<file path="config.mk">
export PLATFORM = ihp-sg13g2
export DESIGN_NAME = ks_adder_arbiter_flat
export DESIGN_NICKNAME = d
export VERILOG_FILES = /design/src/rtl/ks_adder_arbiter_if.sv /design/src/rtl/ks_adder_arbiter.sv /design/src/flat_wrapper.sv
export SDC_FILE = /design/constraint.sdc
export NUM_CORES = 1
export LEC_CHECK = 0
export BUFFER_PORTS_ARGS = -buffer_cell sg13g2_buf_1
export CAP_MARGIN = 15
export CORE_UTILIZATION = 52
export CTS_BUF_LIST = sg13g2_buf_16
export CTS_CLUSTER_DIAMETER = 30
export DETAILED_ROUTE_END_ITERATION = 7
export PLACE_DENSITY = 0.95
export SLEW_MARGIN = 10
export SYNTH_ARGS = -nofsm -noshare
export SYNTH_HDL_FRONTEND = slang
export SYNTH_SLANG_ARGS = --single-unit
</file>
<file path="constraint.sdc">
create_clock -name clk -period 5 [get_ports clk]
set_clock_uncertainty 0.15 [all_clocks]
set_input_delay 0.25 -clock clk [delete_from_list [all_inputs] [get_ports clk]]
set_output_delay 0.25 -clock clk [all_outputs]
set_load 0.05 [all_outputs]
</file>
<file path="src/rtl/ks_adder_arbiter_if.sv">
// Requester/consumer bus of the shared-adder arbiter: per-requester operand
// handshakes plus the single tagged result channel.
interface ks_adder_arbiter_if #(
  parameter int NREQ = 4,
  parameter int W    = 8
);
  localparam int IDW = $clog2(NREQ);

  logic [NREQ-1:0]   req_valid;
  logic [NREQ-1:0]   req_ready;
  logic [NREQ*W-1:0] req_a;
  logic [NREQ*W-1:0] req_b;
  logic [NREQ-1:0]   req_cin;
  logic [NREQ-1:0]   req_chain;
  logic              rsp_valid;
  logic              rsp_ready;
  logic [IDW-1:0]    rsp_id;
  logic [W-1:0]      rsp_sum;
  logic              rsp_cout;

  modport master (
    output req_valid, req_a, req_b, req_cin, req_chain, rsp_ready,
    input  req_ready, rsp_valid, rsp_id, rsp_sum, rsp_cout
  );

  modport slave (
    input  req_valid, req_a, req_b, req_cin, req_chain, rsp_ready,
    output req_ready, rsp_valid, rsp_id, rsp_sum, rsp_cout
  );
endinterface

</file>
<file path="src/rtl/ks_adder_arbiter.sv">
// One Kogge-Stone adder shared round-robin among NREQ requesters, with a
// one-deep tagged result slot and a stored carry per requester for chaining.
module KS_adder #(
  parameter int W = 8
) (
  input  logic [W-1:0] a_i,
  input  logic [W-1:0] b_i,
  input  logic         cin_i,
  output logic [W-1:0] sum_o,
  output logic         cout_o
);
  localparam int LVL = $clog2(W);

  logic [LVL:0][W-1:0] g;
  logic [LVL:0][W-1:0] p;

  always_comb begin
    g = '0;
    p = '0;
    g[0] = a_i & b_i;
    p[0] = a_i ^ b_i;
    // Fold carry-in into bit 0 so every group generate already includes it.
    g[0][0] = g[0][0] | (p[0][0] & cin_i);
    for (int l = 1; l <= LVL; l++) begin
      for (int i = 0; i < W; i++) begin
        if (i >= (1 << (l - 1))) begin
          g[l][i] = g[l-1][i] | (p[l-1][i] & g[l-1][i - (1 << (l - 1))]);
          p[l][i] = p[l-1][i] & p[l-1][i - (1 << (l - 1))];
        end else begin
          g[l][i] = g[l-1][i];
          p[l][i] = p[l-1][i];
        end
      end
    end
    sum_o  = p[0] ^ {g[LVL][W-2:0], cin_i};
    cout_o = g[LVL][W-1];
  end
endmodule

module ks_arb_lane (
  input  logic clk,
  input  logic rst_n,
  input  logic upd_i,
  input  logic cout_i,
  input  logic cin_i,
  input  logic chain_i,
  output logic cin_o
);
  logic carry_q;

  assign cin_o = chain_i ? carry_q : cin_i;

  always_ff @(posedge clk or negedge rst_n) begin
    if (!rst_n)     carry_q <= 1'b0;
    else if (upd_i) carry_q <= cout_i;
  end
endmodule

module ks_adder_arbiter #(
  parameter int NREQ = 4,
  parameter int W    = 8
) (
  input  logic              clk,
  input  logic              rst_n,
  ks_adder_arbiter_if.slave bus
);
  localparam int IDW = $clog2(NREQ);

  logic [IDW-1:0]  ptr_q, ptr_d;
  logic [IDW-1:0]  gnt_id;
  logic            gnt_found, slot_free, accept;
  logic [NREQ-1:0] gnt_oh, lane_cin, req_cin, req_chain;
  logic [W-1:0]    add_a, add_b, add_sum;
  logic            add_cin, add_cout;

  logic            rsp_valid_q;
  logic [IDW-1:0]  rsp_id_q;
  logic [W-1:0]    rsp_sum_q;
  logic            rsp_cout_q;

  assign slot_free = !rsp_valid_q || bus.rsp_ready;

  // Scan from the far end back toward ptr so the nearest valid wins last.
  always_comb begin
    gnt_found = 1'b0;
    gnt_id    = '0;
    for (int k = NREQ - 1; k >= 0; k--) begin
      int j;
      j = int'(ptr_q) + k;
      if (j >= NREQ) j = j - NREQ;
      if (bus.req_valid[j]) begin
        gnt_found = 1'b1;
        gnt_id    = IDW'(j);
      end
    end
  end

  assign accept        = gnt_found && slot_free;
  assign gnt_oh        = accept ? (NREQ'(1) << gnt_id) : '0;
  assign bus.req_ready = gnt_oh;

  assign req_cin   = bus.req_cin;
  assign req_chain = bus.req_chain;
  assign add_a     = bus.req_a[gnt_id*W +: W];
  assign add_b     = bus.req_b[gnt_id*W +: W];
  assign add_cin   = lane_cin[gnt_id];

  ks_arb_lane u_lane [NREQ-1:0] (
    .clk     (clk),
    .rst_n   (rst_n),
    .upd_i   (gnt_oh),
    .cout_i  (add_cout),
    .cin_i   (req_cin),
    .chain_i (req_chain),
    .cin_o   (lane_cin)
  );

  KS_adder #(.W(W)) u_add (
    .a_i    (add_a),
    .b_i    (add_b),
    .cin_i  (add_cin),
    .sum_o  (add_sum),
    .cout_o (add_cout)
  );

  always_comb begin
    ptr_d = ptr_q;
    if (accept) ptr_d = (gnt_id == IDW'(NREQ - 1)) ? '0 : gnt_id + 1'b1;
  end

  always_ff @(posedge clk or negedge rst_n) begin
    if (!rst_n) begin
      ptr_q       <= '0;
      rsp_valid_q <= 1'b0;
      rsp_id_q    <= '0;
      rsp_sum_q   <= '0;
      rsp_cout_q  <= 1'b0;
    end else begin
      ptr_q <= ptr_d;
      if (accept) begin
        rsp_valid_q <= 1'b1;
        rsp_id_q    <= gnt_id;
        rsp_sum_q   <= add_sum;
        rsp_cout_q  <= add_cout;
      end else if (bus.rsp_ready) begin
        rsp_valid_q <= 1'b0;
      end
    end
  end

  assign bus.rsp_valid = rsp_valid_q;
  assign bus.rsp_id    = rsp_id_q;
  assign bus.rsp_sum   = rsp_sum_q;
  assign bus.rsp_cout  = rsp_cout_q;
endmodule

</file>
<file path="src/flat_wrapper.sv">
// flat-port wrapper written by rule: the top's interface ports become plain ports
module ks_adder_arbiter_flat 
#(
  parameter int NREQ = 4,
  parameter int W    = 8
)
  (clk, rst_n, bus_req_valid, bus_req_a, bus_req_b, bus_req_cin, bus_req_chain, bus_rsp_ready, bus_req_ready, bus_rsp_valid, bus_rsp_id, bus_rsp_sum, bus_rsp_cout);
  ks_adder_arbiter_if #(.NREQ(NREQ), .W(W)) bus_i ();
  input  logic clk;
  input  logic rst_n;
  input wire logic [$bits(bus_i.req_valid)-1:0] bus_req_valid;
  input wire logic [$bits(bus_i.req_a)-1:0] bus_req_a;
  input wire logic [$bits(bus_i.req_b)-1:0] bus_req_b;
  input wire logic [$bits(bus_i.req_cin)-1:0] bus_req_cin;
  input wire logic [$bits(bus_i.req_chain)-1:0] bus_req_chain;
  input wire logic [$bits(bus_i.rsp_ready)-1:0] bus_rsp_ready;
  output wire logic [$bits(bus_i.req_ready)-1:0] bus_req_ready;
  output wire logic [$bits(bus_i.rsp_valid)-1:0] bus_rsp_valid;
  output wire logic [$bits(bus_i.rsp_id)-1:0] bus_rsp_id;
  output wire logic [$bits(bus_i.rsp_sum)-1:0] bus_rsp_sum;
  output wire logic [$bits(bus_i.rsp_cout)-1:0] bus_rsp_cout;
  assign bus_i.req_valid = bus_req_valid;
  assign bus_i.req_a = bus_req_a;
  assign bus_i.req_b = bus_req_b;
  assign bus_i.req_cin = bus_req_cin;
  assign bus_i.req_chain = bus_req_chain;
  assign bus_i.rsp_ready = bus_rsp_ready;
  assign bus_req_ready = bus_i.req_ready;
  assign bus_rsp_valid = bus_i.rsp_valid;
  assign bus_rsp_id = bus_i.rsp_id;
  assign bus_rsp_sum = bus_i.rsp_sum;
  assign bus_rsp_cout = bus_i.rsp_cout;
  ks_adder_arbiter #(.NREQ(NREQ), .W(W)) u_core (.clk(clk), .rst_n(rst_n), .bus(bus_i));
endmodule
</file>
* After elaboration in Yosys (flattened, before gate mapping) *
Cells that the tools add are included.

word-level totals
  input bits = 79
  bits in writable memories = 0
  memories kept = 0
  register bits after elaboration = 18
  bits in latches = 0
  ROM bits = 0

cells by class
  muxes and demuxes = 34
  equality and inequality tests = 1
  $lt $le $gt $ge = 9
  reductions and logical operators = 4
  div/mod/pow operators = 0
  multipliers = 0
  $add $sub $neg = 8
  shift operators = 3
  bitwise operators = 49

operator list
  operator                                                            number
  < comparator 32 x 4 -> 1 bit, second input constant                 4
  2-to-1 mux 32 bit                                                   4
  greater-or-equal comparator 32 x 4 -> 1 bit, second input constant  3
  subtractor 32 x 4 -> 32 bit, second input constant                  3
  variable part select 32 x 6 -> 8 bit                                2
  AND 1 bit                                                           28
  2-to-1 mux 1 bit                                                    19
  bitwise OR 1 bit                                                    18
  bitwise XOR 8 bit                                                   2
  binary-select mux 1 bit (select 2 bit)                              5
  2-to-1 mux 2 bit                                                    5
  AND 8 bit                                                           1
  adder 2 x 2 -> 3 bit, second input constant                         2
  2-to-1 mux 4 bit                                                    1
  << shifter 1 x 2 -> 4 bit, first input constant                     1
  subtractor 2 x 3 -> 4 bit, second input constant                    1
  adder 2 x 1 -> 3 bit, second input constant                         1
  greater-or-equal comparator 2 x 3 -> 1 bit, second input constant   1
  < comparator 2 x 3 -> 1 bit, second input constant                  1
  adder 2 x 1 -> 2 bit, second input constant                         1
  equality test 2 bit, second input constant                          1
  nonzero test 2 bit                                                  1
  logical AND 1 bit                                                   1
  zero test 1 bit                                                     1
  logical OR 1 bit                                                    1

* Depth between registers and ports, before layout *
Gate-level depths: netlist (run 1).

  depth in word-level cells = 20
  mapped depth = 12

* Cells and area by module *
Synthesis (run 1) repeated with hierarchy kept, for this count alone.

unflattened totals
  cells, all modules = 148
  area, all modules = 2872.1 sq um

by module, submodules not included
  module            area an instance (sq um)  sequential area each (sq um)  times used  cells an instance
  ks_adder_arbiter  1923.3                    685.8                         1           78
  KS_adder          607.7                     0.0                           1           58
  ks_arb_lane       85.3                      49.0                          4           3

* Worst setup path before layout (run 1) *
Ideal clock, no wire load.

  kind = register to register
  from = reg u_core.ptr_q[1]
  to = reg u_core.rsp_cout_q, in the netlist u_core.bus.rsp_cout
  period minus slack after synthesis = 1.976 ns
  stages on the path, launching flop included = 11
  arrival time = 1.702 ns
  path slack = 3.024 ns
  required time = 4.727 ns
  cells stage by stage = dfrbpq_1 -> mux2_1 -> a221oi_1 -> buf_4 -> buf_16 -> mux4_1 -> a221oi_1 -> o21ai_1 -> a221oi_1 -> nor2_2 -> mux2_1

on the way
  cells in the longest elaborated chain, start to end = 20
  elaborated cells on any way between the ends = 62

ends and longest elaborated chain
  item                                                                                        line                                             source
  from (decl)                                                                                 ks_adder_arbiter.sv:69                           logic [IDW-1:0] ptr_q, ptr_d;
  from (signal assigned)                                                                      ks_adder_arbiter.sv:139                          ptr_q <= ptr_d;
  adder 2 x 2 -> 3 bit                                                                        ks_adder_arbiter.sv:89                           j = int'(ptr_q) + k;
  subtractor 32 x 4 -> 32 bit or greater-or-equal comparator 32 x 4 -> 1 bit (tied branches)  ks_adder_arbiter.sv:90                           if (j >= NREQ) j = j - NREQ;
  2-to-1 mux 32 bit                                                                           ks_adder_arbiter.sv:90
  binary-select mux 1 bit (select 2 bit)                                                      ks_adder_arbiter.sv:91                           if (bus.req_valid[j]) begin
  2-to-1 mux 1 bit (not written as such) (2 in a row)                                         ks_adder_arbiter.sv:91
  2-to-1 mux 2 bit (4 in a row)                                                               ks_adder_arbiter.sv:91
  variable part select 32 x 6 -> 8 bit, or another cell as far along                          ks_adder_arbiter.sv:104                          assign add_a = bus.req_a[gnt_id*W +: W];
  bitwise XOR 8 bit or 2-to-1 mux 1 bit (tied branches)                                       ks_adder_arbiter.sv:21, ks_adder_arbiter.sv:106
  AND 1 bit                                                                                   ks_adder_arbiter.sv:23                           g[0][0] = g[0][0] | (p[0][0] & cin_i);
  bitwise OR 1 bit                                                                            ks_adder_arbiter.sv:23
  AND 1 bit                                                                                   ks_adder_arbiter.sv:27                           g[l][i] = g[l-1][i] | (p[l-1][i] & g[l-1][i - (1 << (l - 1))]);
  bitwise OR 1 bit                                                                            ks_adder_arbiter.sv:27
  AND 1 bit                                                                                   ks_adder_arbiter.sv:27
  bitwise OR 1 bit                                                                            ks_adder_arbiter.sv:27
  AND 1 bit                                                                                   ks_adder_arbiter.sv:27
  bitwise OR 1 bit                                                                            ks_adder_arbiter.sv:27
  to (signal assigned)                                                                        ks_adder_arbiter.sv:144                          rsp_cout_q <= add_cout;
  to (decl)                                                                                   ks_adder_arbiter.sv:79                           logic rsp_cout_q;

Several ways; a longest one is shown, not always the timed one. The select of a mux whose other input is x is not followed.
A chain may end at the register's enable or synchronous reset.

* Worst setup path after layout (run 1) *
  from = reg u_core.ptr_q[1]
  to = reg u_core.u_lane[3].carry_q

on the way
  cells in the longest elaborated chain, start to end = 20
  elaborated cells on any way between the ends = 64

ends and longest elaborated chain
  item                                                                                        line                                             source
  adder 2 x 2 -> 3 bit                                                                        ks_adder_arbiter.sv:89
  subtractor 32 x 4 -> 32 bit or greater-or-equal comparator 32 x 4 -> 1 bit (tied branches)  ks_adder_arbiter.sv:90
  2-to-1 mux 32 bit                                                                           ks_adder_arbiter.sv:90
  binary-select mux 1 bit (select 2 bit)                                                      ks_adder_arbiter.sv:91
  2-to-1 mux 1 bit (not written as such) (2 in a row)                                         ks_adder_arbiter.sv:91
  2-to-1 mux 2 bit (4 in a row)                                                               ks_adder_arbiter.sv:91
  variable part select 32 x 6 -> 8 bit, or another cell as far along                          ks_adder_arbiter.sv:104
  bitwise XOR 8 bit or 2-to-1 mux 1 bit (tied branches)                                       ks_adder_arbiter.sv:21, ks_adder_arbiter.sv:106
  AND 1 bit                                                                                   ks_adder_arbiter.sv:23
  bitwise OR 1 bit                                                                            ks_adder_arbiter.sv:23
  AND 1 bit                                                                                   ks_adder_arbiter.sv:27
  bitwise OR 1 bit                                                                            ks_adder_arbiter.sv:27
  AND 1 bit                                                                                   ks_adder_arbiter.sv:27
  bitwise OR 1 bit                                                                            ks_adder_arbiter.sv:27
  AND 1 bit                                                                                   ks_adder_arbiter.sv:27
  bitwise OR 1 bit                                                                            ks_adder_arbiter.sv:27
  to (signal assigned)                                                                        ks_adder_arbiter.sv:55                           else if (upd_i) carry_q <= cout_i;
  to (decl)                                                                                   ks_adder_arbiter.sv:49                           logic carry_q;

Several ways; a longest one is shown, not always the timed one. The select of a mux whose other input is x is not followed.

==> flow_summary_export.csv, run 1 <==
group,metric,value,unit
pwr,share_comb_of_total_power,48.7,%
placed_design,dp_slack,1.96,ns
route,viasPerCell,5.63,
job,maxCapViolCount,0,
route,postRouteAntennaNets,0,
pwr,p_int,0.642,mW
cts,clk_pin_slew_worst_paths,0.02,ns
worst_hold_path,min_from,"u_core.bus.rsp_sum[2]",
yosys,yosysSeqAreaShare,29.5,%
pwr,ir_drop,1540,uV
global_route,grt_usage,7.78,%
yosys,yosys-top-cells-area,"dfrbpq_1 30%, mux4_1 23%, mux2_1 4.9%",
placed_design,placed_cell_area,3620,um^2
route,routed_wl,6780,um
floorplanning,rows,19,
timing,finalSetupViolCount,0,
cts,numClockSinks,18,
route,drtIter0Drc,81,
cells_and_area,final_cell_mix,"105 x buf_1, 25 x inv_1, 18 x mux4_1, 18 x dfrbpq_1, 16 x o21ai_1",
route,vias,1598,
route,drcViolationCount,0,
setup_path,r2r-start,"u_core.ptr_q[1]",
route,wl_metal3,3360,um
cells_and_area,n_antenna_cell,0,
run_status,status,"finished clean",
floorplanning,initial_core_util,55.2,%
cts,ctsHtreeMaxLevel,2,
placed_design,hpwl,6020,um
timing,fmax,332,MHz
timing,fin_ws,1.99,ns
route,dr.pass1.iters,4,
worst_hold_path,hold_depth,2,
global_route,grt_max_degree,9,
timing,drv_fanout,0,
pwr,leakagePower,127,nW
cells_and_area,area_growth,29.0,%
floorplanning,die_w,111,um
yosys,synth_ff_type,"dfrbpq_1",
cts,root_buffer,"buf_16",
cts,hold_buffers,0,
pwr,powerDensity,251,nW/um^2
pwr,clkPwrFrac,20.1,%
setup_path,worstSetupPathType,"reg -> reg",
floorplanning,die_area,12300,um^2
pwr,pwr-share-seq,31.2,%
timing,fin_setup_tns,0,ns
setup_path,setup.worst_path.end_class,"flop",
timing,worst_pin_slew,0.411,ns
worst_hold_path,min_to,"u_core.bus.rsp_sum[2]",
setup_path,arrival,2.87,ns
cts,cts_setup_buffers,0,
pwr,power_switching_share,33.5,%
yosys,postSynthNetCount,262,
yosys,syn_area_per_cell,16.3,um^2
pwr,p_sw,0.324,mW
global_route,grt_pass1_vias,1707,
timing,rsz0062_at_grt,"no",
yosys,synth_top_area_share,29.5,%
cells_and_area,layout_commonest_cell,"buf_1",
timing,final_hold_viol_count,0,
floorplanning,ios,95,
timing,hold_slack,0.130,ns
setup_path,crit_path_start_kind,"flop",
worst_hold_path,worstHoldPathType,"reg -> reg",
yosys,synth_cell_type_count,27,
cts,cts-resized-gates,0,
setup_path,r2r_cells,12,
pwr,power,0.966,mW
floorplanning,tapCellCount,0,
global_route,overflow,0,
cells_and_area,stdcell_area,3850,um^2
route,wl_metal2,3340,um
cts,cts_tree,"built",
yosys,synth_cells,183,
placed_design,port_buffers,94,
global_route,grt_pass1_wl,10700,um
cts,ctsLongestPathBuffers,2,
yosys,ys_warn_count,1,
route,avgRoutedWirePerCell,23.9,um
timing,fin_crit,3.01,ns
yosys,syn_area,2990,um^2
setup_path,worstPathMaxFanout,8,
cts,clk-insertion-delay-late,0.13,ns
floorplanning,core_area,5410,um^2
cells_and_area,layout.nets,363,
floorplanning,die_h,111,um
setup_path,r2r_end,"u_core.u_lane[3].carry_q",
setup_path,rrSetupSlack,1.99,ns
cells_and_area,post-route-util,71.2,%
placed_design,place_congestion,0.603,
timing,max_slew_margin,83.6,%
route,routed-wl-metal4,85,um
setup_path,required,4.86,ns
yosys,yosysTopAreaCell,"dfrbpq_1",
cts,cts_buffers,5,
timing,post-route-period-util,60.2,%
yosys,ys_ff_latch,18,
timing,maxSlewViolCount,0,
cells_and_area,layoutNonFillerInstCount,284,
placed_design,dp.cells,277,
cells_and_area,drive_gt1_share,2.11,%
global_route,grt_antenna_before_repair,0,
[synthesized netlist by cell type, types with 6 or more instances]
cell type   n
nand2_1    15
buf_1       7
inv_1      23
nor2b_1     6
nand2b_1    8
xnor2_1    10
o21ai_1    16
a21oi_1    11
mux4_1     18
mux2_1      8
nor2_1     13
dfrbpq_1   18
[how the worst max path moves through the flow]
stage / startpoint / end / slack (ns) / depth (start not counted)
after detailed placement: bus_req_valid[0] / u_core.u_lane[3].carry_q / 1.96 / 13
final: u_core.ptr_q[1] / u_core.u_lane[3].carry_q / 1.99 / 12
after CTS: u_core.ptr_q[1] / u_core.u_lane[3].carry_q / 2.02 / 12
after global routing: u_core.ptr_q[1] / u_core.u_lane[3].carry_q / 1.83 / 12
after global placement: bus_req_valid[0] / u_core.bus.rsp_cout / 2.09 / 13
after floorplan: u_core.ptr_q[1] / u_core.bus.rsp_cout / 3.02 / 10
[critical path: stages, from the launching register on]
cell,delay [ns]
dfrbpq_1,0.23
mux2_1,0.19
a221oi_1,0.35
buf_1,0.26
buf_1,0.31
buf_1,0.32
mux4_1,0.34
xnor2_1,0.14
or3_1,0.16
inv_1,0.06
a221oi_1,0.10
nor2_2,0.15
mux2_1,0.12
[power groups by stage]
stage          logic, mW  registers, mW  clock network, mW
2_1_floorplan      0.332          0.362                  0
3_3_place_gp       0.458          0.301                  0
3_5_place_dp       0.470          0.304                  0
4_1_cts            0.472          0.303              0.196
5_1_grt            0.510          0.307              0.201
6_report           0.471          0.302              0.194
[layer usage]
metal	track usage [%]	vias to the layer above	share of wire (%)
Metal1	-	873	-
Metal2	18.6	706	49
Metal3	13.1	19	50
Metal4	0	0	1.3
Metal5	0	-	0
[state kept, by name, summed over array words and instances (netlist names)]
name and flops:
u_core.ptr_q 2, u_core.bus.rsp_cout 1, u_core.bus.rsp_sum 8, u_core.u_lane.carry_q 4, u_core.bus.rsp_valid 1, u_core.bus.rsp_id 2
[cell type report]
type,instances,area [um^2]
multi-input cells,131,1850
fillers,247,1560
flip-flops and latches,18,882
repair buffers,105,762
clock buffers,5,227
inverters,23,125
clock inverters,2,10.9
[kinds of logic after synthesis]
kind of cell / share of synthesized area (%)
muxes: 27.8
buffers and inverters: 8.68
DFF: 29.5
and+or+nand+nor: 16.3
xor gates and xnor gates: 6.80
AOI/OAI and AO/OA: 10.9
Note: power is estimated with default switching activity, not from simulation.
==> run 2, diff against run 1 <==
Settings changed: CORE_UTILIZATION 52 to 48, PLACE_DENSITY 0.95 to 0.89.
Clock period 5 ns to 2.8 ns, I/O delays scaled along.
==> run 2 against run 1 <==
  * Routed wire length is 3.7% higher
  * Non-clock buffer count is 5 higher
  * Clock power is 79% higher
  * Cell count is 1.8% higher
  * Total power is 80% higher
  * Register-to-register slack worse by 1.6 ns
==> flow_summary_export.csv, run 2 (synthesis results as in run 1) <==
group,metric,value,unit
setup_path,crit_path_start_kind,"flop",
setup_path,arrival,2.22,ns
global_route,grt_pass1_vias,1683,
floorplanning,die_h,114,um
setup_path,required,2.66,ns
job,maxCapViolCount,0,
setup_path,worstPathMaxFanout,8,
global_route,overflow,0,
cts,ctsHtreeMaxLevel,2,
timing,rsz0062_at_grt,"no",
timing,maxSlewViolCount,0,
setup_path,path_cells,"a21oi_1, o21ai_1, a21oi_1, buf_2, buf_1, buf_1, mux4_1, nor2_1, o21ai_1, mux2_1, o21ai_1, nand3_1",
cts,root_buffer,"buf_16",
timing,fin_crit,2.36,ns
route,vias,1593,
cells_and_area,drive_gt1_share,3.11,%
timing,max_slew_margin,89.8,%
setup_path,setup.worst_path.end_class,"flop",
setup_path,worstSetupPathType,"reg -> reg",
placed_design,place_congestion,0.614,
pwr,leakagePower,150,nW
floorplanning,initial_core_util,50.5,%
cells_and_area,n_antenna_cell,0,
global_route,grt_pass1_wl,10800,um
route,routed_wl,7030,um
cells_and_area,area_growth,31.0,%
global_route,grt_max_degree,9,
route,dr.pass1.iters,4,
route,postRouteAntennaNets,0,
floorplanning,die_w,114,um
cts,cts_setup_buffers,0,
placed_design,hpwl,6240,um
global_route,grt_antenna_before_repair,0,
timing,worst_pin_slew,0.256,ns
route,drtIter0Drc,76,
pwr,ir_drop,2020,uV
floorplanning,tapCellCount,0,
placed_design,port_buffers,94,
timing,fmax,423,MHz
timing,final_hold_viol_count,0,
floorplanning,core_area,5910,um^2
cts,clk-insertion-delay-late,0.13,ns
cts,cts_tree,"built",
timing,fin_setup_tns,0,ns
floorplanning,die_area,13000,um^2
cts,cts-resized-gates,0,
cells_and_area,layout_commonest_cell,"buf_1",
pwr,pwr-share-seq,30.8,%
cts,hold_buffers,0,
floorplanning,rows,20,
floorplanning,ios,95,
setup_path,cp_slowest_stage_delay,0.30,ns
cells_and_area,nFillCells,299,
pwr,clkPwrFrac,19.9,%
pwr,p_int,1.16,mW
cts,clk_pin_slew_worst_paths,0.02,ns
timing,drv_fanout,0,
worst_hold_path,worstHoldPathType,"in -> async",
timing,hold_slack,0.0679,ns
setup_path,cp_slowest_cell,"mux4_1",
route,drcViolationCount,0,
pwr,share_comb_of_total_power,49.2,%
timing,finalSetupViolCount,0,
cts,numClockSinks,18,
pwr,p_sw,0.585,mW
run_status,status,"finished clean",
route,viasPerCell,5.51,
pwr,power_switching_share,33.6,%
route,avgRoutedWirePerCell,24.3,um
setup_path,path_common_cell,"o21ai_1",
cells_and_area,layout.nets,368,
global_route,grt_usage,7.62,%
timing,post-route-period-util,84.4,%
cts,ctsLongestPathBuffers,2,
cells_and_area,largest_register_ffs,8,
setup_path,r2r_cells,12,
cts,cts_buffers,5,
pwr,powerDensity,445,nW/um^2
cells_and_area,final_cell_mix,"107 x buf_1, 25 x inv_1, 18 x mux4_1, 18 x dfrbpq_1, 16 x o21ai_1",
[run 2: changes by cell type in the layout (fill, tap and decap cells not counted)]
cell	delta
buf_1	+2
buf_2	+1
buf_4	+1
buf_8	+1
[run 2: layout make-up]
type / instances / area [um^2] / area share, %
inverters: 23 / 125 / 3.20
repair buffers: 110 / 824 / 21.0
multi-input cells: 131 / 1850 / 47.2
flip-flops and latches: 18 / 882 / 22.5
clock buffers: 5 / 227 / 5.79
clock inverters: 2 / 10.9 / 0.278
[run 2: final timing paths]
kind | startpoint | slack, ns | to
worst max-delay path | u_core.ptr_q[1] | 0.44 | u_core.bus.rsp_sum[7]
worst min-delay path | rst_n | 0.07 | u_core.bus.rsp_id[1]
worst max register to register | u_core.ptr_q[1] | 0.44 | u_core.bus.rsp_sum[7]
worst min register to register | u_core.bus.rsp_sum[3] | 0.13 | u_core.bus.rsp_sum[3]
max in group asynchronous | rst_n | 2.14 | u_core.bus.rsp_sum[2]
min in group clk | bus_rsp_ready | 0.07 | u_core.bus.rsp_valid
[run 2: metal layers]
layer | track usage (%) | wire [um] | vias to the layer above
Metal1 | - | - | 881
Metal4 | 0.0746 | 128 | 0
Metal5 | 0 | 0 | -
Metal3 | 12.1 | 3320 | 21
Metal2 | 19.1 | 3590 | 691
[run 2: critical path: cells and delay by family, from the launching register on]
family | cells | cell delay [ns]
buffers and inverters | 3 | 0.62
muxes | 2 | 0.42
AOI/OAI and AO/OA | 5 | 0.57
and+or+nand+nor | 2 | 0.26
DFF | 1 | 0.22
[run 2: power by group through the flow]
| stage | clock network [mW] | registers (mW) | logic [mW] |
|---|---|---|---|
| 2_1_floorplan | 0 | 0.647 | 0.593 |
| 3_3_place_gp | 0 | 0.538 | 0.835 |
| 3_5_place_dp | 0 | 0.541 | 0.862 |
| 4_1_cts | 0.352 | 0.539 | 0.865 |
| 5_1_grt | 0.364 | 0.546 | 0.936 |
| 6_report | 0.348 | 0.538 | 0.858 |
[run 2: through the flow]
step / cell area [um^2] / cells / setup WS [ns] / util (%) / total power, mW
floorplan: 2990 / 183 / 0.824 / - / 1.24
CTS: 3920 / 289 / 0.440 / 66.2 / 1.76
finish: 3920 / 289 / 0.438 / 66.2 / 1.74
global placement: 3680 / 282 / 0.566 / 62.2 / 1.37
global route: 3920 / 289 / 0.260 / 66.2 / 1.85
detailed placement: 3680 / 282 / 0.427 / 62.2 / 1.40
==> run 3, diff against run 2 <==
Settings changed: ABC_AREA set to 1, CORE_UTILIZATION 48 to 49, PLACE_DENSITY 0.89 to 0.9.
Clock period 2.8 ns to 2.2 ns, I/O delays scaled along.
==> run 3 against run 2 <==
  * The run now ends with negative setup slack unresolved
  * Highest routed layer unchanged
  * Non-clock buffer count is 75 higher
  * Largest cell class unchanged
  * Routed wire length is 42% higher
  * Area after synthesis is 2.0% higher
  * Critical path type unchanged
==> flow_summary_export.csv, run 3 <==
group,metric,value,unit
run_status,status,"finished, violations left",
run_status,failed_checks,"negative setup slack",
yosys,syn_area_per_cell,11.5,um^2
cells_and_area,layout.nets,523,
cells_and_area,largest_register_ffs,8,
route,avgRoutedWirePerCell,22.4,um
timing,maxSlewViolCount,0,
worst_hold_path,worstHoldPathType,"in -> reg",
setup_path,r2r_cells,28,
setup_path,required,2.05,ns
floorplanning,die_h,114,um
yosys,synth_ff_type,"dfrbpq_1",
yosys,synth_cells,265,
route,routed_wl,9960,um
setup_path,worstSetupPathType,"reg -> reg",
cts,clk_pin_slew_worst_paths,0.02,ns
setup_path,r2r_end,"u_core.bus.rsp_sum[0]",
setup_path,rrSetupSlack,-0.37,ns
setup_path,cp_slowest_stage_delay,0.23,ns
yosys,synth_common_cells,"80 x nand2_1, 28 x nor2_1, 20 x nand3_1, 19 x a22oi_1, 18 x dfrbpq_1",
setup_path,path_common_cell,"buf_1",
yosys,ys_warn_count,1,
cells_and_area,n_antenna_cell,0,
cells_and_area,nFillCells,264,
cts,cts_tree,"built",
floorplanning,rows,20,
timing,worst_pin_slew,0.255,ns
setup_path,crit_start,"u_core.ptr_q[0]",
cts,numClockSinks,18,
timing,fin_setup_tns,-3.36,ns
setup_path,setup.worst_path.end_class,"flop",
cts,ctsHtreeMaxLevel,2,
floorplanning,die_area,13000,um^2
yosys,syn_area,3050,um^2
floorplanning,initial_core_util,51.5,%
cts,cts_buffers,5,
cells_and_area,drive_gt1_share,14.4,%
timing,post-route-period-util,117,%
global_route,overflow,0,
timing,rsz0062_at_grt,"yes",
route,drcViolationCount,0,
yosys,ys_ff_latch,18,
timing,fmax,389,MHz
timing,max_slew_margin,89.8,%
setup_path,r2r-start,"u_core.ptr_q[0]",
setup_path,worstPathMaxFanout,6,
cells_and_area,final_cell_mix,"169 x buf_1, 68 x nand2_1, 24 x nand2_2, 20 x nand3_1",
cts,clk-insertion-delay-late,0.13,ns
global_route,grt_pass1_vias,2537,
setup_path,cp-endpoint,"u_core.bus.rsp_sum[0]",
global_route,grt_max_degree,9,
timing,final_hold_viol_count,0,
route,routed-wl-metal4,1170,um
setup_path,arrival,2.43,ns
floorplanning,die_w,114,um
cts,root_buffer,"buf_16",
cells_and_area,area_growth,54.7,%
floorplanning,tapCellCount,0,
placed_design,port_buffers,94,
floorplanning,ios,95,
yosys,yosys-top-cells-area,"dfrbpq_1 29%, nand2_1 19%, a22oi_1 6.8%",
yosys,synth_top_area_share,28.9,%
floorplanning,core_area,5910,um^2
yosys,yosysSeqAreaShare,28.9,%
cts,ctsLongestPathBuffers,2,
global_route,grt_antenna_before_repair,0,
route,viasPerCell,5.67,
route,postRouteAntennaNets,0,
cells_and_area,layout_commonest_cell,"buf_1",
timing,finalSetupViolCount,11,
route,wl_metal3,3990,um
timing,fin_ws,-0.373,ns
route,dr.pass1.iters,4,
route,drtIter0Drc,222,
placed_design,place_congestion,0.594,
timing,drv_fanout,0,
yosys,postSynthNetCount,344,
yosys,yosysTopAreaCell,"dfrbpq_1",
global_route,grt_pass1_wl,15500,um
route,wl_metal2,4810,um
job,maxCapViolCount,0,
route,vias,2518,
placed_design,hpwl,7150,um
global_route,grt_usage,10.7,%
yosys,synth_cell_type_count,25,
yosys,yosysMostFrequentCell,"nand2_1",
timing,fin_crit,2.57,ns
setup_path,cp_slowest_cell,"dfrbpq_2",
setup_path,crit_path_start_kind,"flop",
[run 3: per-layer routing]
layer	track usage [%]	share of wire [%]
Metal5	0	0
Metal4	3.32	12
Metal3	14.4	40
Metal2	27.1	48
[run 3: cell families after synthesis]
| group | synth area share (%) |
|---|---|
| xor gates and xnor gates | 6.67 |
| muxes | 1.19 |
| and+or+nand+nor | 41.9 |
| DFF | 28.9 |
| AOI/OAI and AO/OA | 14.8 |
| buffers and inverters | 6.55 |
[run 3: what timing repair did]
action | CTS | global route
setup buffers | 45 | 15
setup endpoints to repair | 9 | 15
pin swaps | 13 | 25
hold buffers | 0 | 0
resized for setup | 13 | 21
cloned | 0 | 0
[run 3: layout make-up]
class,count,area [um^2],share of cell area [%]
Clock buffer,5,227,4.81
Clock inverter,2,10.9,0.231
Inverter,15,88.9,1.89
Multi-Input combinational cell,219,2060,43.6
Sequential cell,18,884,18.7
Timing Repair Buffer,185,1450,30.7
[run 3: worst max-delay path, delay by kind of cell, from the launching register on]
family / cells / cell delay, ns
buffers and inverters: 14 / 0.99
XOR/XNOR: 1 / 0.11
AND/OR/NAND/NOR: 12 / 0.87
flip-flops: 1 / 0.23
AO/OA/AOI/OAI: 1 / 0.08
[run 3: worst min-delay path by stage]
stage               depth (start not counted)               endpoint             startpoint
global route                                3   u_core.bus.rsp_valid          bus_rsp_ready
finish                                      3   u_core.bus.rsp_valid          bus_rsp_ready
CTS                                         3   u_core.bus.rsp_valid          bus_rsp_ready
detailed placement                          2    u_core.bus.rsp_cout    u_core.bus.rsp_cout
floorplan                                   0    u_core.bus.rsp_cout                  rst_n
global placement                            2  u_core.bus.rsp_sum[7]  u_core.bus.rsp_sum[7]
[run 3: stage by stage]
stage / setup WS (ns) / area [um^2] / util [%] / std cells / hold WS, ns
floorplan: -0.0366 / 3080 / - / 265 / 0.0570
global placement: -0.158 / 4040 / 68.2 / 397 / 0.135
CTS: -0.183 / 4650 / 78.6 / 449 / 0.0417
finish: -0.373 / 4720 / 79.7 / 444 / 0.0430
global route: -0.589 / 4720 / 79.7 / 444 / 0.0645
detailed placement: -0.252 / 4040 / 68.2 / 397 / 0.136
Power of run 3 is left out: the tool's default activity adds up to more than one toggle a clock period on the data nets, which glitch-free logic cannot reach.
